File: config.mk
export PLATFORM = asap7
export DESIGN_NAME = ifetch_ctrl
export DESIGN_NICKNAME = d
export VERILOG_FILES = /design/src/rtl/ifetch_ctrl.sv
export SDC_FILE = /design/constraint.sdc
export NUM_CORES = 1
export LEC_CHECK = 0
export BUFFER_PORTS_ARGS = -buffer_cell BUFx2_ASAP7_75t_R
export CORE_MARGIN = 2.5
export CORE_UTILIZATION = 28
export CORNER = BC
export DETAILED_ROUTE_END_ITERATION = 8
export SYNTH_ARGS = -nofsm -noshare
export SYNTH_HDL_FRONTEND = slang
export SYNTH_SLANG_ARGS = --single-unit
export TNS_END_PERCENT = 20
File: constraint.sdc
# times in ps, capacitances in fF
create_clock -name clk -period 560 [get_ports clk]
set_input_delay 112 -clock clk [delete_from_list [all_inputs] [get_ports clk]]
set_output_delay 112 -clock clk [all_outputs]
set_load 5 [all_outputs]
File: src/rtl/ifetch_ctrl.sv
// Instruction-fetch sequencer: owns the fetch PC, buffers fetched words in an
// in-order queue and hands {pc, inst} pairs to decode over valid/ready.
module ifetch_ctrl #(
  parameter logic [31:0] RESET_PC  = 32'h0000_0000,
  parameter int unsigned DEPTH     = 2,
  parameter int unsigned MEM_WORDS = 64
) (
  input  logic        clk,
  input  logic        rst_n,
  output logic [31:0] imem_addr,
  input  logic [31:0] imem_inst,
  input  logic        redirect_valid,
  input  logic [31:0] redirect_pc,
  input  logic        halt,
  output logic        out_valid,
  input  logic        out_ready,
  output logic [31:0] out_inst,
  output logic [31:0] out_pc,
  output logic        fetch_fault
);

  localparam int unsigned CW    = $clog2(DEPTH + 1);
  localparam logic [31:0] LIMIT = 32'(4 * MEM_WORDS);

  typedef enum logic [1:0] {RUN, HALTED, FAULT} state_t;

  state_t         state, state_nxt;
  logic [31:0]    fetch_pc, fetch_pc_nxt;
  logic [CW-1:0]  count, count_nxt, wr_idx;
  logic [31:0]    pc_q      [DEPTH];
  logic [31:0]    inst_q    [DEPTH];
  logic [31:0]    pc_q_nxt  [DEPTH];
  logic [31:0]    inst_q_nxt[DEPTH];
  logic           legal, pop, push;

  assign imem_addr   = fetch_pc;
  assign out_valid   = (count != '0);
  assign out_pc      = pc_q[0];
  assign out_inst    = inst_q[0];
  assign fetch_fault = (state == FAULT);

  always_comb begin
    legal  = (fetch_pc[1:0] == 2'b00) && (fetch_pc < LIMIT);
    pop    = out_valid && out_ready;
    push   = (state == RUN) && !halt && !redirect_valid && legal &&
             ((count < CW'(DEPTH)) || pop);
    wr_idx = count - CW'(pop);
  end

  always_comb begin
    state_nxt    = state;
    fetch_pc_nxt = fetch_pc;
    count_nxt    = count;
    if (redirect_valid) begin
      state_nxt    = halt ? HALTED : RUN;
      fetch_pc_nxt = redirect_pc;
      count_nxt    = '0;
    end else begin
      unique case (state)
        RUN: begin
          if (halt)        state_nxt = HALTED;
          else if (!legal) state_nxt = FAULT;
        end
        HALTED:  if (!halt) state_nxt = RUN;
        FAULT:   state_nxt = FAULT;
        default: state_nxt = RUN;
      endcase
      count_nxt = count - CW'(pop) + CW'(push);
      if (push) fetch_pc_nxt = fetch_pc + 32'd4;
    end
  end

  // Slot 0 is the head; it only shifts when a valid successor exists, so the
  // head (and thus out_pc/out_inst) keeps its last value once the queue empties.
  always_comb begin
    for (int unsigned i = 0; i < DEPTH; i++) begin
      pc_q_nxt[i]   = pc_q[i];
      inst_q_nxt[i] = inst_q[i];
    end
    if (pop && !redirect_valid) begin
      for (int unsigned i = 0; i + 1 < DEPTH; i++) begin
        if (CW'(i + 1) < count) begin
          pc_q_nxt[i]   = pc_q[i+1];
          inst_q_nxt[i] = inst_q[i+1];
        end
      end
    end
    if (push) begin
      for (int unsigned i = 0; i < DEPTH; i++) begin
        if (CW'(i) == wr_idx) begin
          pc_q_nxt[i]   = fetch_pc;
          inst_q_nxt[i] = imem_inst;
        end
      end
    end
  end

  always_ff @(posedge clk or negedge rst_n) begin
    if (!rst_n) begin
      state    <= RUN;
      fetch_pc <= RESET_PC;
      count    <= '0;
      for (int unsigned i = 0; i < DEPTH; i++) begin
        pc_q[i]   <= '0;
        inst_q[i] <= '0;
      end
    end else begin
      state    <= state_nxt;
      fetch_pc <= fetch_pc_nxt;
      count    <= count_nxt;
      for (int unsigned i = 0; i < DEPTH; i++) begin
        pc_q[i]   <= pc_q_nxt[i];
        inst_q[i] <= inst_q_nxt[i];
      end
    end
  end

endmodule

==> results.md, run 1 <==
Finish:
- The share of layout cells above drive strength 1 is 0.3076.
- Relative to the synthesized area, the layout overhead comes to 18.56%.
- The number of nets at the end of the flow is around 1000.
- The number of antenna diodes is 0.
- Summing all non-filler instances in the final layout gives an area of around 130 um2.
- The most frequent standard cell in the layout excluding fill and tap cells is BUFx2_ASAP7_75t_R.
- In the layout the commonest cells are 166 x BUFx2_ASAP7_75t_R, 164 x DFFASRHQNx1_ASAP7_75t_R, 164 x TIEHIx1_ASAP7_75t_R.
- At the end of the flow the core is filled with cells to 0.3399.

Synthesis:
- In this run, distinct cell masters in the synthesized netlist total 26.
- After synthesis the netlist holds a flip-flop and latch count of 164.
- The count of yosys warnings during synthesis is 1.
- The mapped netlist covers around 110 um2.
- The share of the Yosys chip area taken by registers is 0.5643.
- The cell count after synthesis is 720.
- The synthesized area per cell is around 0.15 um2.

STA:
- The headroom to the max-slew limit is 0.2987.
- Setup repair after global routing left no endpoint under its margin.
- After routing, the total negative slack on setup checks comes to 0 ps.
- The maximum clock rate is approximately 3 GHz.
- The worst path meets setup with approximately 230 ps of slack.
- The final-report hold violation count came to 0.
- Setup violations remaining at the end of the flow were counted as 0.
- The final critical-path share of the clock period is 0.5931.
- The pin slew with the least headroom to its limit is around 220 ps.
- The clock period minus final worst setup slack is between 300 and 400 ps.
- The number of slew-limit violations in the final report was 0.
- The clock arrives with 4.089 ps of skew.

Power and ir drop:
- The combinational share of power is 0.162.
- The power density relative to cell area is 7150 nW/um2.
- The total leakage power is between 50 and 60 nW.
- The maximum ir drop on the vdd rail is about 0.0018 V.
- The net load switching power is 276.0 uW.
- The share of total power dissipated in the clock network is 0.425.
- The fraction of power spent switching nets is 0.2956.
- The part of the total power dissipated in sequential elements is 0.413.
- The total internal power is 657.7 uW.

Clock network:
- The clock network latency to the later pin of the worst-skew pair is between 60 and 70 ps.
- The number of clock buffers added by TritonCTS is 17.
- TritonCTS built the clock tree.
- CTS saw approximately 160 sinks.
- The post-CTS setup-driven buffer insertion count is 0.
- The H-tree was split into 4 levels.
- The total of hold buffers inserted after clock tree synthesis is 0.
- The CTS root buffer is BUFx4_ASAP7_75t_R.
- Gates resized during post-CTS repair numbered 0.
- After clock tree synthesis, the clock-pin slew on the worst setup and hold paths is between 10 and 15 ps.
- The number of buffers on the longest clock path is 2.

Placed design:
- The placed wire-length estimate is between 1.5 and 2 mm.
- At the end of routability-driven placement, the weighted congestion stood at ~0.53.
- Port buffering added 166 buffers.
- The area of placed instances is between 100 and 150 um2.
- The setup slack at placement is 162.5 ps.

GRT:
- In the global route stage, overall resource usage came out at 0.04913.
- The sum of overflow across all layers after global routing is 0.
- The number of global-route vias before repair is around 6500.
- The first global-routing pass estimated roughly 3.7 mm of wire.
- Entering global routing, the biggest net connects between 60 and 70 pins.

Worst setup path:
- The arrival time at the worst endpoint is 377 ps.
- Of all nets on the critical path, the largest fanout is 58.
- The critical path start-end classification is primary input to flop.
- Data on the critical path is required at its endpoint by 605 ps.
- The worst reg2reg path startpoint is imem_addr[13].
- STA classifies the critical path startpoint as a primary input.
- The category of the worst setup path capture point is a flop.
- The start point of the critical path is redirect_valid.

Routing:
- The total number of vias is between 6000 and 7000.
- Once detail routing completed, the nets flagged for antenna violations numbered 0.
- The first-pass iteration count of the detailed router is 5.
- The final wirelength is 2.455 mm.
- In the routed layout, each cell is associated on average with a via count of between 6 and 7.
- Dividing the detail-routed wire length by the instance count gives 2.174 um.
- For this run, design rule violations remaining after detail routing come to 0.
- For this block, the initial DRC count from the detailed router was 220.

Hold path:
- The tightest min-delay check is of the flop to flop type.
- The startpoint of the tightest hold check path is state[0].

Floorplanning:
- Measured along the y axis, the die boundary spans between 20 and 25 um.
- The number of cell rows is between 70 and 80.
- The number of placed I/O pins is around 170.
- The full die area is just over 600 um2.
- The chip width is between 20 and 25 um.
- The initial core utilization is 0.2867.
- The core region is roughly 380 um2.

Status:
- The run finished with clean final reports.

Job:
- The max capacitance violation total is 0.
## sequential cells by signal (all words and copies together), names as in the netlist
name       cells
count          2
imem_addr     32
inst_q        32
out_inst      32
out_pc        32
pc_q          32
state          2
## final cells by class
class / count / area [um2]
clock inverters: 6 / 0.5103
tie cells: 164 / 7.173
clock buffers: 24 / 4.549
flip-flops and latches: 164 / 62.17
repair buffers: 175 / 13.02
well taps: 144 / 4.199
fillers: 1842 / 253.6
multi-input cells: 341 / 34.13
inverters: 111 / 4.855
## routing by layer
layer	share of wire	wire, um	global-route usage	vias up
M7	0	0	0	-
M6	0	0	0	0
M5	0.064	158	0.02321	0
M4	0.14	351	0.03446	116
M3	0.44	1083	0.08950	457
M2	0.35	861	0.09649	3826
M1	-	-	-	2592
## per-stage QoR
step           hold slack, ps  power, mW  std cells
2_1_floorplan           40.28     0.5042        883
3_3_place_gp            42.09     0.5464       1099
3_5_place_dp            42.12     0.5470       1099
4_1_cts                 42.43     0.9461       1129
5_1_grt                 42.74     0.9667       1129
6_report                41.23     0.9338       1129
## final timing paths
path / slack, ps / cells past startpoint / end
worst max-delay path: 228 / 7 / inst_q[5]
worst min register to register: 41 / 1 / state[1]
min in group asynchronous: 59 / 1 / out_inst[11]
worst max register to register: 259 / 6 / inst_q[5]
max in group asynchronous: 383 / 2 / out_inst[19]
worst min-delay path: 41 / 1 / state[1]
## worst max-delay path: stages
cell	delay (ps)
BUFx2_ASAP7_75t_R	12
INVx1_ASAP7_75t_R	47
AND3x1_ASAP7_75t_R	30
AND4x2_ASAP7_75t_R	41
AND2x4_ASAP7_75t_R	49
BUFx3_ASAP7_75t_R	45
AO21x2_ASAP7_75t_R	23
## synth_stat cells (all sizes together)
master     instances  area, um2
AND2              19      1.779
AO21              72      6.780
NAND2             39      3.470
INV              111      4.855
OR2                3     0.2624
AND4               7     0.7436
AO32               9      1.050
XNOR2              2     0.3208
DFFASRHQN        164      62.17
TIEHI              1    0.04374
AO221             32      4.666
AND3               3     0.2624
AND5               4     0.4666
OA211             26      3.033
BUF              103      8.967
OA21              12      1.225
AOI211             2     0.3499
OR4                1     0.1021
NOR2             110      9.623
## power by group through the flow
stage | combinational (mW) | clock, mW | sequential [mW]
after global placement | 0.153 | 0 | 0.393
after global routing | 0.160 | 0.420 | 0.387
after floorplan | 0.113 | 0 | 0.392
after CTS | 0.154 | 0.406 | 0.386
final | 0.151 | 0.397 | 0.386
after detailed placement | 0.153 | 0 | 0.394
## logic make-up (layout without fill, tap and decap cells)
kind of cell / after synthesis / count (layout) / synth area share
and+or+nand+nor: 186 / 186 / 0.1517
other: 1 / 164 / 0.0003970
AOI/OAI and AO/OA: 153 / 153 / 0.1552
DFF: 164 / 164 / 0.5643
xor gates and xnor gates: 2 / 2 / 0.002912
buffers and inverters: 214 / 316 / 0.1255
Note: power is estimated with default switching activity, not from simulation.
==> run 2, diff against run 1 <==
==> constraint.sdc (replaced) <==
# times in ps, capacitances in fF
create_clock -name clk -period 310 [get_ports clk]
set_input_delay 62 -clock clk [delete_from_list [all_inputs] [get_ports clk]]
set_output_delay 62 -clock clk [all_outputs]
set_load 5 [all_outputs]
==> run 2 against run 1 <==
Utilization grew 0.55 points. Sequential cell count is the same. Critical path depth is the same. Critical path type is now flop to flop. Critical endpoint is now out_inst[5]. Largest cell class unchanged.
==> results.md, run 2 (same netlist as run 1, synthesis figures left out) <==
Placed design:
- The placed wire-length estimate is 1.883 mm (+4.1%).
- The number of cells after detailed placement came to 1114 (+1.4%).
- The number of buffers added on ports is 166 (unchanged).
- The weighted congestion reported at the end of routability-driven placement is 0.5322 (about the same).
- The area of placed instances is 127.1 um2 (+1.2%).

GRT:
- The global-route wire length before repair is 3.777 mm (+1.7%).
- The overall routing resource usage was 0.05004 (+0.0009126).
- The number of global-route vias before repair is 6491 (+0.29%).
- The sum of overflow across all layers after global routing is 0 (unchanged).
- The global routing's busiest layer is M2.
- The routing usage on M2 is 0.1008 (+0.004359).
- The fraction of M3 tracks used by global routing is 0.08745 (-0.002050).
- The largest net degree at the start of global routing came to 57 (-17%).
- The routing usage on M4 is 0.03428 (-0.0001876).

Finish:
- The number of antenna diodes is 0 (unchanged).
- The number of nets at the end of the flow was 1058 (+1.4%).
- The count of placed standard cells in the final layout, fillers left out is 1146 (+1.5%).
- The post-layout instance area is 132.7 um2 (+1.6%).
- The filler cell count came to 1805 (-2.0%).
- The most frequent standard cell in the layout excluding fill and tap cells is BUFx2_ASAP7_75t_R.
- The share of layout cells above drive strength 1 came to 0.3194 (+0.01175).
- Leaving out fill and tap cells, the most frequent cells in the layout are 166 x BUFx2_ASAP7_75t_R, 164 x DFFASRHQNx1_ASAP7_75t_R, 164 x TIEHIx1_ASAP7_75t_R.
- Relative to the synthesized area, the layout overhead comes to 20.46%.

Floorplanning:
- The area of the core region is 384.2 um2 (unchanged).
- The number of cell rows is 72 (unchanged).
- The number of placed I/O pins is 167 (unchanged).
- The initial core utilization was 0.2867 (unchanged).
- The full die area was 616.8 um2 (unchanged).
- The vertical die dimension came to 24.84 um (unchanged).
- The chip width came to 24.84 um (unchanged).

Clock network:
- The maximum level of the CTS H-tree is 4 (unchanged).
- The post-CTS setup-driven buffer insertion count came to 0 (unchanged).
- The tree is rooted in a BUFx4_ASAP7_75t_R.
- The register clock-pin slew on the reported worst setup and hold paths came to 13 ps (about the same).
- The clock network latency to the later pin of the worst-skew pair is 65 ps (about the same).
- The total CTS buffers is 17 (unchanged).
- The post-cts repair resize count is 0 (unchanged).
- The number of buffers on the longest clock path was 2 (unchanged).
- The number of sinks on the clock net is 164 (unchanged).
- The total of hold buffers inserted after clock tree synthesis is 0 (unchanged).
- The clock tree from TritonCTS is done.

Routing:
- The number of nets still failing antenna checks after routing is 0 (unchanged).
- The post-route DRC violation count was 0 (unchanged).
- The average vias per placed instance came to 6.089 (-1.7%).
- The routed length per placed instance is 2.198 um (+1.1%).
- The violation count after the first detailed-route iteration is 238 (+8.2%).
- The total number of vias came to 6978 (-0.19%).
- The final wirelength came to 2.519 mm (+2.6%).
- The first-pass iteration count of the detailed router is 4 (-1).

Job:
- The max capacitance violation total came to 0 (unchanged).

STA:
- The setup TNS is 0 ps (unchanged).
- The headroom to the max-slew limit came to 0.3139 (+0.01516).
- The number of setup violations in the final report is 0 (unchanged).
- The pin slew with the least headroom to its limit came to 219.6 ps (-4.852 ps).
- The routed design could run at a clock period as short as about 270 ps.
- The number of slew-limit violations in the final report is 0 (unchanged).
- The final-report hold violation count is 0 (unchanged).
- In the finished design, the share of the clock period the worst path needs comes to 0.8795.
- Setup repair after global routing left no endpoint under its margin.
- The worst hold margin is 2.900 ps (-38.33 ps).
- The clock skew after layout came to 5.308 ps (+1.219 ps).
- The maximum clock rate is around 3.7 GHz.

Power and ir drop:
- The total leakage power is 61.47 nW (+2.8%).
- The power density relative to cell area is 12680 nW/um2 (+77%).
- The post-layout total power is 1.682 mW (+80%).
- The maximum ir drop on the vdd rail is 0.003758 V (+110%).

Status:
- The flow ran to the end, and the final reports show no timing, DRC or antenna violations.

Worst setup path:
- The category of the worst setup path capture point is a flop.
- The arrival time at the worst endpoint is 330 ps (-47 ps).
- The required time of the worst setup path came to 367 ps (-238 ps).
- The critical path start-end classification is flop to flop.
- The biggest fanout along the worst timing path was 38 (-34%).
- The worst setup path is launched from a flop.
- The register-to-register setup slack came to 37 ps (-221 ps).

Hold path:
- The class of the worst hold path is primary input to async pin.
## run 2: changes by cell type in the layout (fill, tap and decap cells not counted), sizes merged
cell	delta
CKINVDC	+3
INV	+3
BUF	+11
## run 2: final timing paths
path,start,to,cells after the start
min reg2reg,pc_q[19],pc_q[19],1
min in group clk,redirect_pc[25],imem_addr[25],2
max,imem_addr[13],out_inst[5],7
min,rst_n,out_inst[11],1
max reg2reg,imem_addr[13],out_inst[5],7
max in group asynchronous,rst_n,pc_q[21],2
## run 2: metal layers
layer / vias up / wire [um] / part of all wire
M1: 2624 / - / -
M2: 3847 / 912 / 0.36
M3: 382 / 1096 / 0.44
M4: 125 / 327 / 0.13
M5: 0 / 182 / 0.072
M6: 0 / 0 / 0
M7: - / 0 / 0
## run 2: area by class of cell
cell class / instances / area, um2 / area share
tap: 144 / 4.199 / 0.03164
timing repair buffer: 190 / 14.57 / 0.1098
multi-input combinational: 341 / 34.13 / 0.2572
inverter: 111 / 4.855 / 0.03659
clock inverter: 12 / 1.764 / 0.01329
sequential: 164 / 62.17 / 0.4685
clock buffer: 20 / 3.849 / 0.02900
tie: 164 / 7.173 / 0.05405
## run 2: worst max-delay path, stage by stage (launching register included)
cell and delay (ps):
DFFASRHQNx1_ASAP7_75t_R 48, AND4x1_ASAP7_75t_R 26, AND5x1_ASAP7_75t_R 33, AND4x2_ASAP7_75t_R 32
BUFx3_ASAP7_75t_R 21, NAND2x2_ASAP7_75t_R 19, AND2x4_ASAP7_75t_R 39, AO221x1_ASAP7_75t_R 30
## run 2: stage by stage
stage	utilization	setup slack, ps
floorplan	-	81.13
global placement	0.3308	37.41
detailed placement	0.3308	32.84
CTS	0.3454	38.22
global route	0.3454	24.95
finish	0.3454	37.34
## run 2: report_power, final
part | internal (mW) | switching [mW] | total [mW]
combinational | 0.102 | 0.174 | 0.276
clock | 0.372 | 0.338 | 0.711
sequential | 0.674 | 0.0222 | 0.696
total | 1.15 | 0.534 | 1.68
==> run 3, diff against run 2 <==
--- a/config.mk
+++ b/config.mk
@@ -5,6 +5,7 @@
 export SDC_FILE = /design/constraint.sdc
 export NUM_CORES = 1
 export LEC_CHECK = 0
+export ABC_AREA = 0
 export BUFFER_PORTS_ARGS = -buffer_cell BUFx2_ASAP7_75t_R
 export CORE_MARGIN = 2.5
 export CORE_UTILIZATION = 28
==> constraint.sdc (replaced) <==
# times in ps, capacitances in fF
create_clock -name clk -period 320 [get_ports clk]
set_input_delay 64 -clock clk [delete_from_list [all_inputs] [get_ports clk]]
set_output_delay 64 -clock clk [all_outputs]
set_load 5 [all_outputs]
==> run 3 against run 2 <==
Worst setup slack improved by 5.4 ps. Via count increased by 0.26%. Sequential cell count unchanged. Utilization is essentially flat. Non-clock buffer count down 5. Clock skew is 0.64 ps lower. Final cell count down 0.52%. Worst hold slack improved by 7.0 ps. Wire length shrank 0.95%. Global-route usage is essentially flat. Register-to-register slack better by 5 ps. Critical path type unchanged. Largest power group unchanged.
==> results.md, run 3 (same netlist as run 1, synthesis figures left out) <==
STA:
- The clock skew after layout came to 4.670 ps (-0.6378 ps).
- The pin slew with the least headroom to its limit is 159.3 ps (-60.29 ps).
- The clock period minus final worst setup slack is 277.2 ps (+4.580 ps).
- The setup TNS is 0 ps (unchanged).
- The final-report hold violation count is 0 (unchanged).
- The final critical-path share of the clock period was 0.8664 (-0.01317).
- Setup repair after global routing left no endpoint under its margin.
- The headroom to the max-slew limit is 0.5023 (+0.1884).
- The number of setup violations in the final report came to 0 (unchanged).
- The number of slew-limit violations in the final report came to 0 (unchanged).
- The maximum clock rate is 3.607 GHz (-1.7%).

Power and ir drop:
- The maximum ir drop on the vdd rail came to 0.004055 V (+7.9%).
- The power density relative to cell area is 12830 nW/um2 (+1.2%).
- The total leakage power was 62.41 nW (+1.5%).

Floorplanning:
- The full die area is 616.8 um2 (unchanged).
- The chip width was 24.84 um (unchanged).
- The area of the core region is 384.2 um2 (unchanged).
- The number of placed I/O pins is 167 (unchanged).
- The vertical die dimension was 24.84 um (unchanged).
- The number of cell rows is 72 (unchanged).
- The initial core utilization is 0.2867 (unchanged).

Routing:
- The average vias per placed instance is 6.137 (+0.79%).
- The detailed-routing wirelength on M2 is 921 um (+0.99%).
- The total number of vias is 6996 (+0.26%).
- The highest metal layer carrying signal wires in the routed design is M5.
- The number of nets still failing antenna checks after routing is 0 (unchanged).
- The amount of wire on M4 after detailed routing came to 294 um (-10%).
- The final wirelength came to 2.495 mm (-0.95%).
- The first-pass iteration count of the detailed router is 4 (unchanged).
- The routed length on M3 is 1.118 mm (+2.0%).
- The violation count after the first detailed-route iteration is 252 (+5.9%).
- The routed length per placed instance is 2.189 um (-0.43%).
- The post-route DRC violation count is 0 (unchanged).

Finish:
- The area growth from synthesis to final layout is 20.53% (about the same).
- The filler cell count is 1809 (+0.22%).
- The count of placed standard cells in the final layout, fillers left out is 1140 (-0.52%).
- The number of antenna diodes is 0 (unchanged).
- Leaving out fill and tap cells, the most frequent cells in the layout are 166 x BUFx2_ASAP7_75t_R, 164 x DFFASRHQNx1_ASAP7_75t_R, 164 x TIEHIx1_ASAP7_75t_R.
- The most frequent standard cell in the layout excluding fill and tap cells is BUFx2_ASAP7_75t_R.
- The share of layout cells above drive strength 1 was 0.3153 (-0.004100).
- The number of nets at the end of the flow is 1053 (-0.47%).
- The area occupied by registers was 62.17 um2 (unchanged).
- The multi-input gate area in the final layout is 34.13 um2 (unchanged).

Clock network:
- The total of hold buffers inserted after clock tree synthesis was 0 (unchanged).
- The CTS root buffer is BUFx4_ASAP7_75t_R.
- The number of buffers on the longest clock path is 2 (unchanged).
- The maximum level of the CTS H-tree is 4 (unchanged).
- The post-cts repair resize count is 0 (unchanged).
- The register clock-pin slew on the reported worst setup and hold paths is 14 ps (about the same).
- The total CTS buffers was 17 (unchanged).
- The post-CTS setup-driven buffer insertion count is 0 (unchanged).
- The clock network latency to the later pin of the worst-skew pair is 65 ps (about the same).
- The number of sinks on the clock net is 164 (unchanged).
- TritonCTS built the clock tree.

Hold path:
- The startpoint of the tightest hold check path is redirect_pc[24].
- The class of the worst hold path is primary input to flop.
- The number of cells on the worst hold path is 2.

GRT:
- The global-route wire length before repair came to 3.763 mm (-0.37%).
- The number of global-route vias before repair is 6491 (unchanged).
- The largest net degree at the start of global routing is 58 (+1.8%).
- The overall routing resource usage is 0.04969 (-0.0003497).
- The sum of overflow across all layers after global routing is 0 (unchanged).

Placed design:
- The number of cells after detailed placement was 1109 (-0.45%).
- The placed wire-length estimate came to 1.861 mm (-1.2%).
- The number of buffers added on ports came to 166 (unchanged).
- The weighted congestion reported at the end of routability-driven placement is 0.5257 (-1.2%).

Worst setup path:
- The length in cells of the worst reg-to-reg path was 6 (-1).
- The register-to-register setup slack is 43 ps (+5 ps).
- The startpoint kind of the worst setup timing path is a flop.
- The arrival time at the worst endpoint is 334 ps (+5 ps).
- The required time of the worst setup path was 377 ps (+10 ps).
- The critical path in this run is classified as flop to flop.
- The start point of the critical path is imem_addr[13].
- The worst reg2reg path startpoint is imem_addr[13].
- The worst setup path is captured at a flop.
- The biggest fanout along the worst timing path came to 38 (unchanged).

Job:
- The max capacitance violation total is 0 (unchanged).

Status:
- The flow ran to the end, and the final reports show no timing, DRC or antenna violations.
[run 3: cell count changes in the layout (fill, tap and decap cells not counted), sizes merged]
cell	previous run	this run
BUF	210	212
CKINVDC	3	0
INV	120	115
[run 3: power breakdown]
part	switching [mW]	leakage, nW	total, mW	internal [mW]
clock network	0.295	5.26	0.762	0.467
logic	0.168	37.6	0.267	0.0994
registers	0.0218	19.5	0.675	0.653
[run 3: worst paths after layout]
| kind | endpoint |
|---|---|
| min | imem_addr[24] |
| max reg2reg | out_inst[6] |
| max in group asynchronous | out_inst[28] |
| min reg2reg | pc_q[22] |
| max | out_inst[6] |
| min in group asynchronous | inst_q[14] |
[run 3: area by class of cell]
class	count	share of cell area
Sequential cell	164	0.4682
Multi-Input combinational cell	341	0.2571
Timing Repair Buffer	185	0.1099
Tie cell	164	0.05402
Clock buffer	27	0.03997
Inverter	111	0.03657
Tap cell	144	0.03162
Clock inverter	4	0.002635
[run 3: routing by layer]
layer	global-route usage	vias up
M1	-	2613
M2	0.09921	3915
M3	0.09060	355
M4	0.03284	113
M5	0.02366	0
M6	0	0
M7	0	-
[run 3: critical path, cell delays in order (launching register included)]
cell and delay, ps:
DFFASRHQNx1_ASAP7_75t_R 48, AND4x1_ASAP7_75t_R 27, AND5x1_ASAP7_75t_R 34, AND4x2_ASAP7_75t_R 42, NAND2x2_ASAP7_75t_R 26, AND2x4_ASAP7_75t_R 37, AO221x1_ASAP7_75t_R 33
[run 3: metrics by stage]
step	setup slack [ps]	util	area (um2)	total power, mW	hold WS (ps)
after floorplan	91.13	-	117.3	0.8823	40.28
after global placement	48.92	0.3309	127.1	0.9583	41.64
after detailed placement	46.80	0.3309	127.1	0.9597	41.74
after CTS	50.70	0.3456	132.8	1.724	5.790
after global routing	31.32	0.3456	132.8	1.763	4.146
final	42.76	0.3456	132.8	1.704	9.898
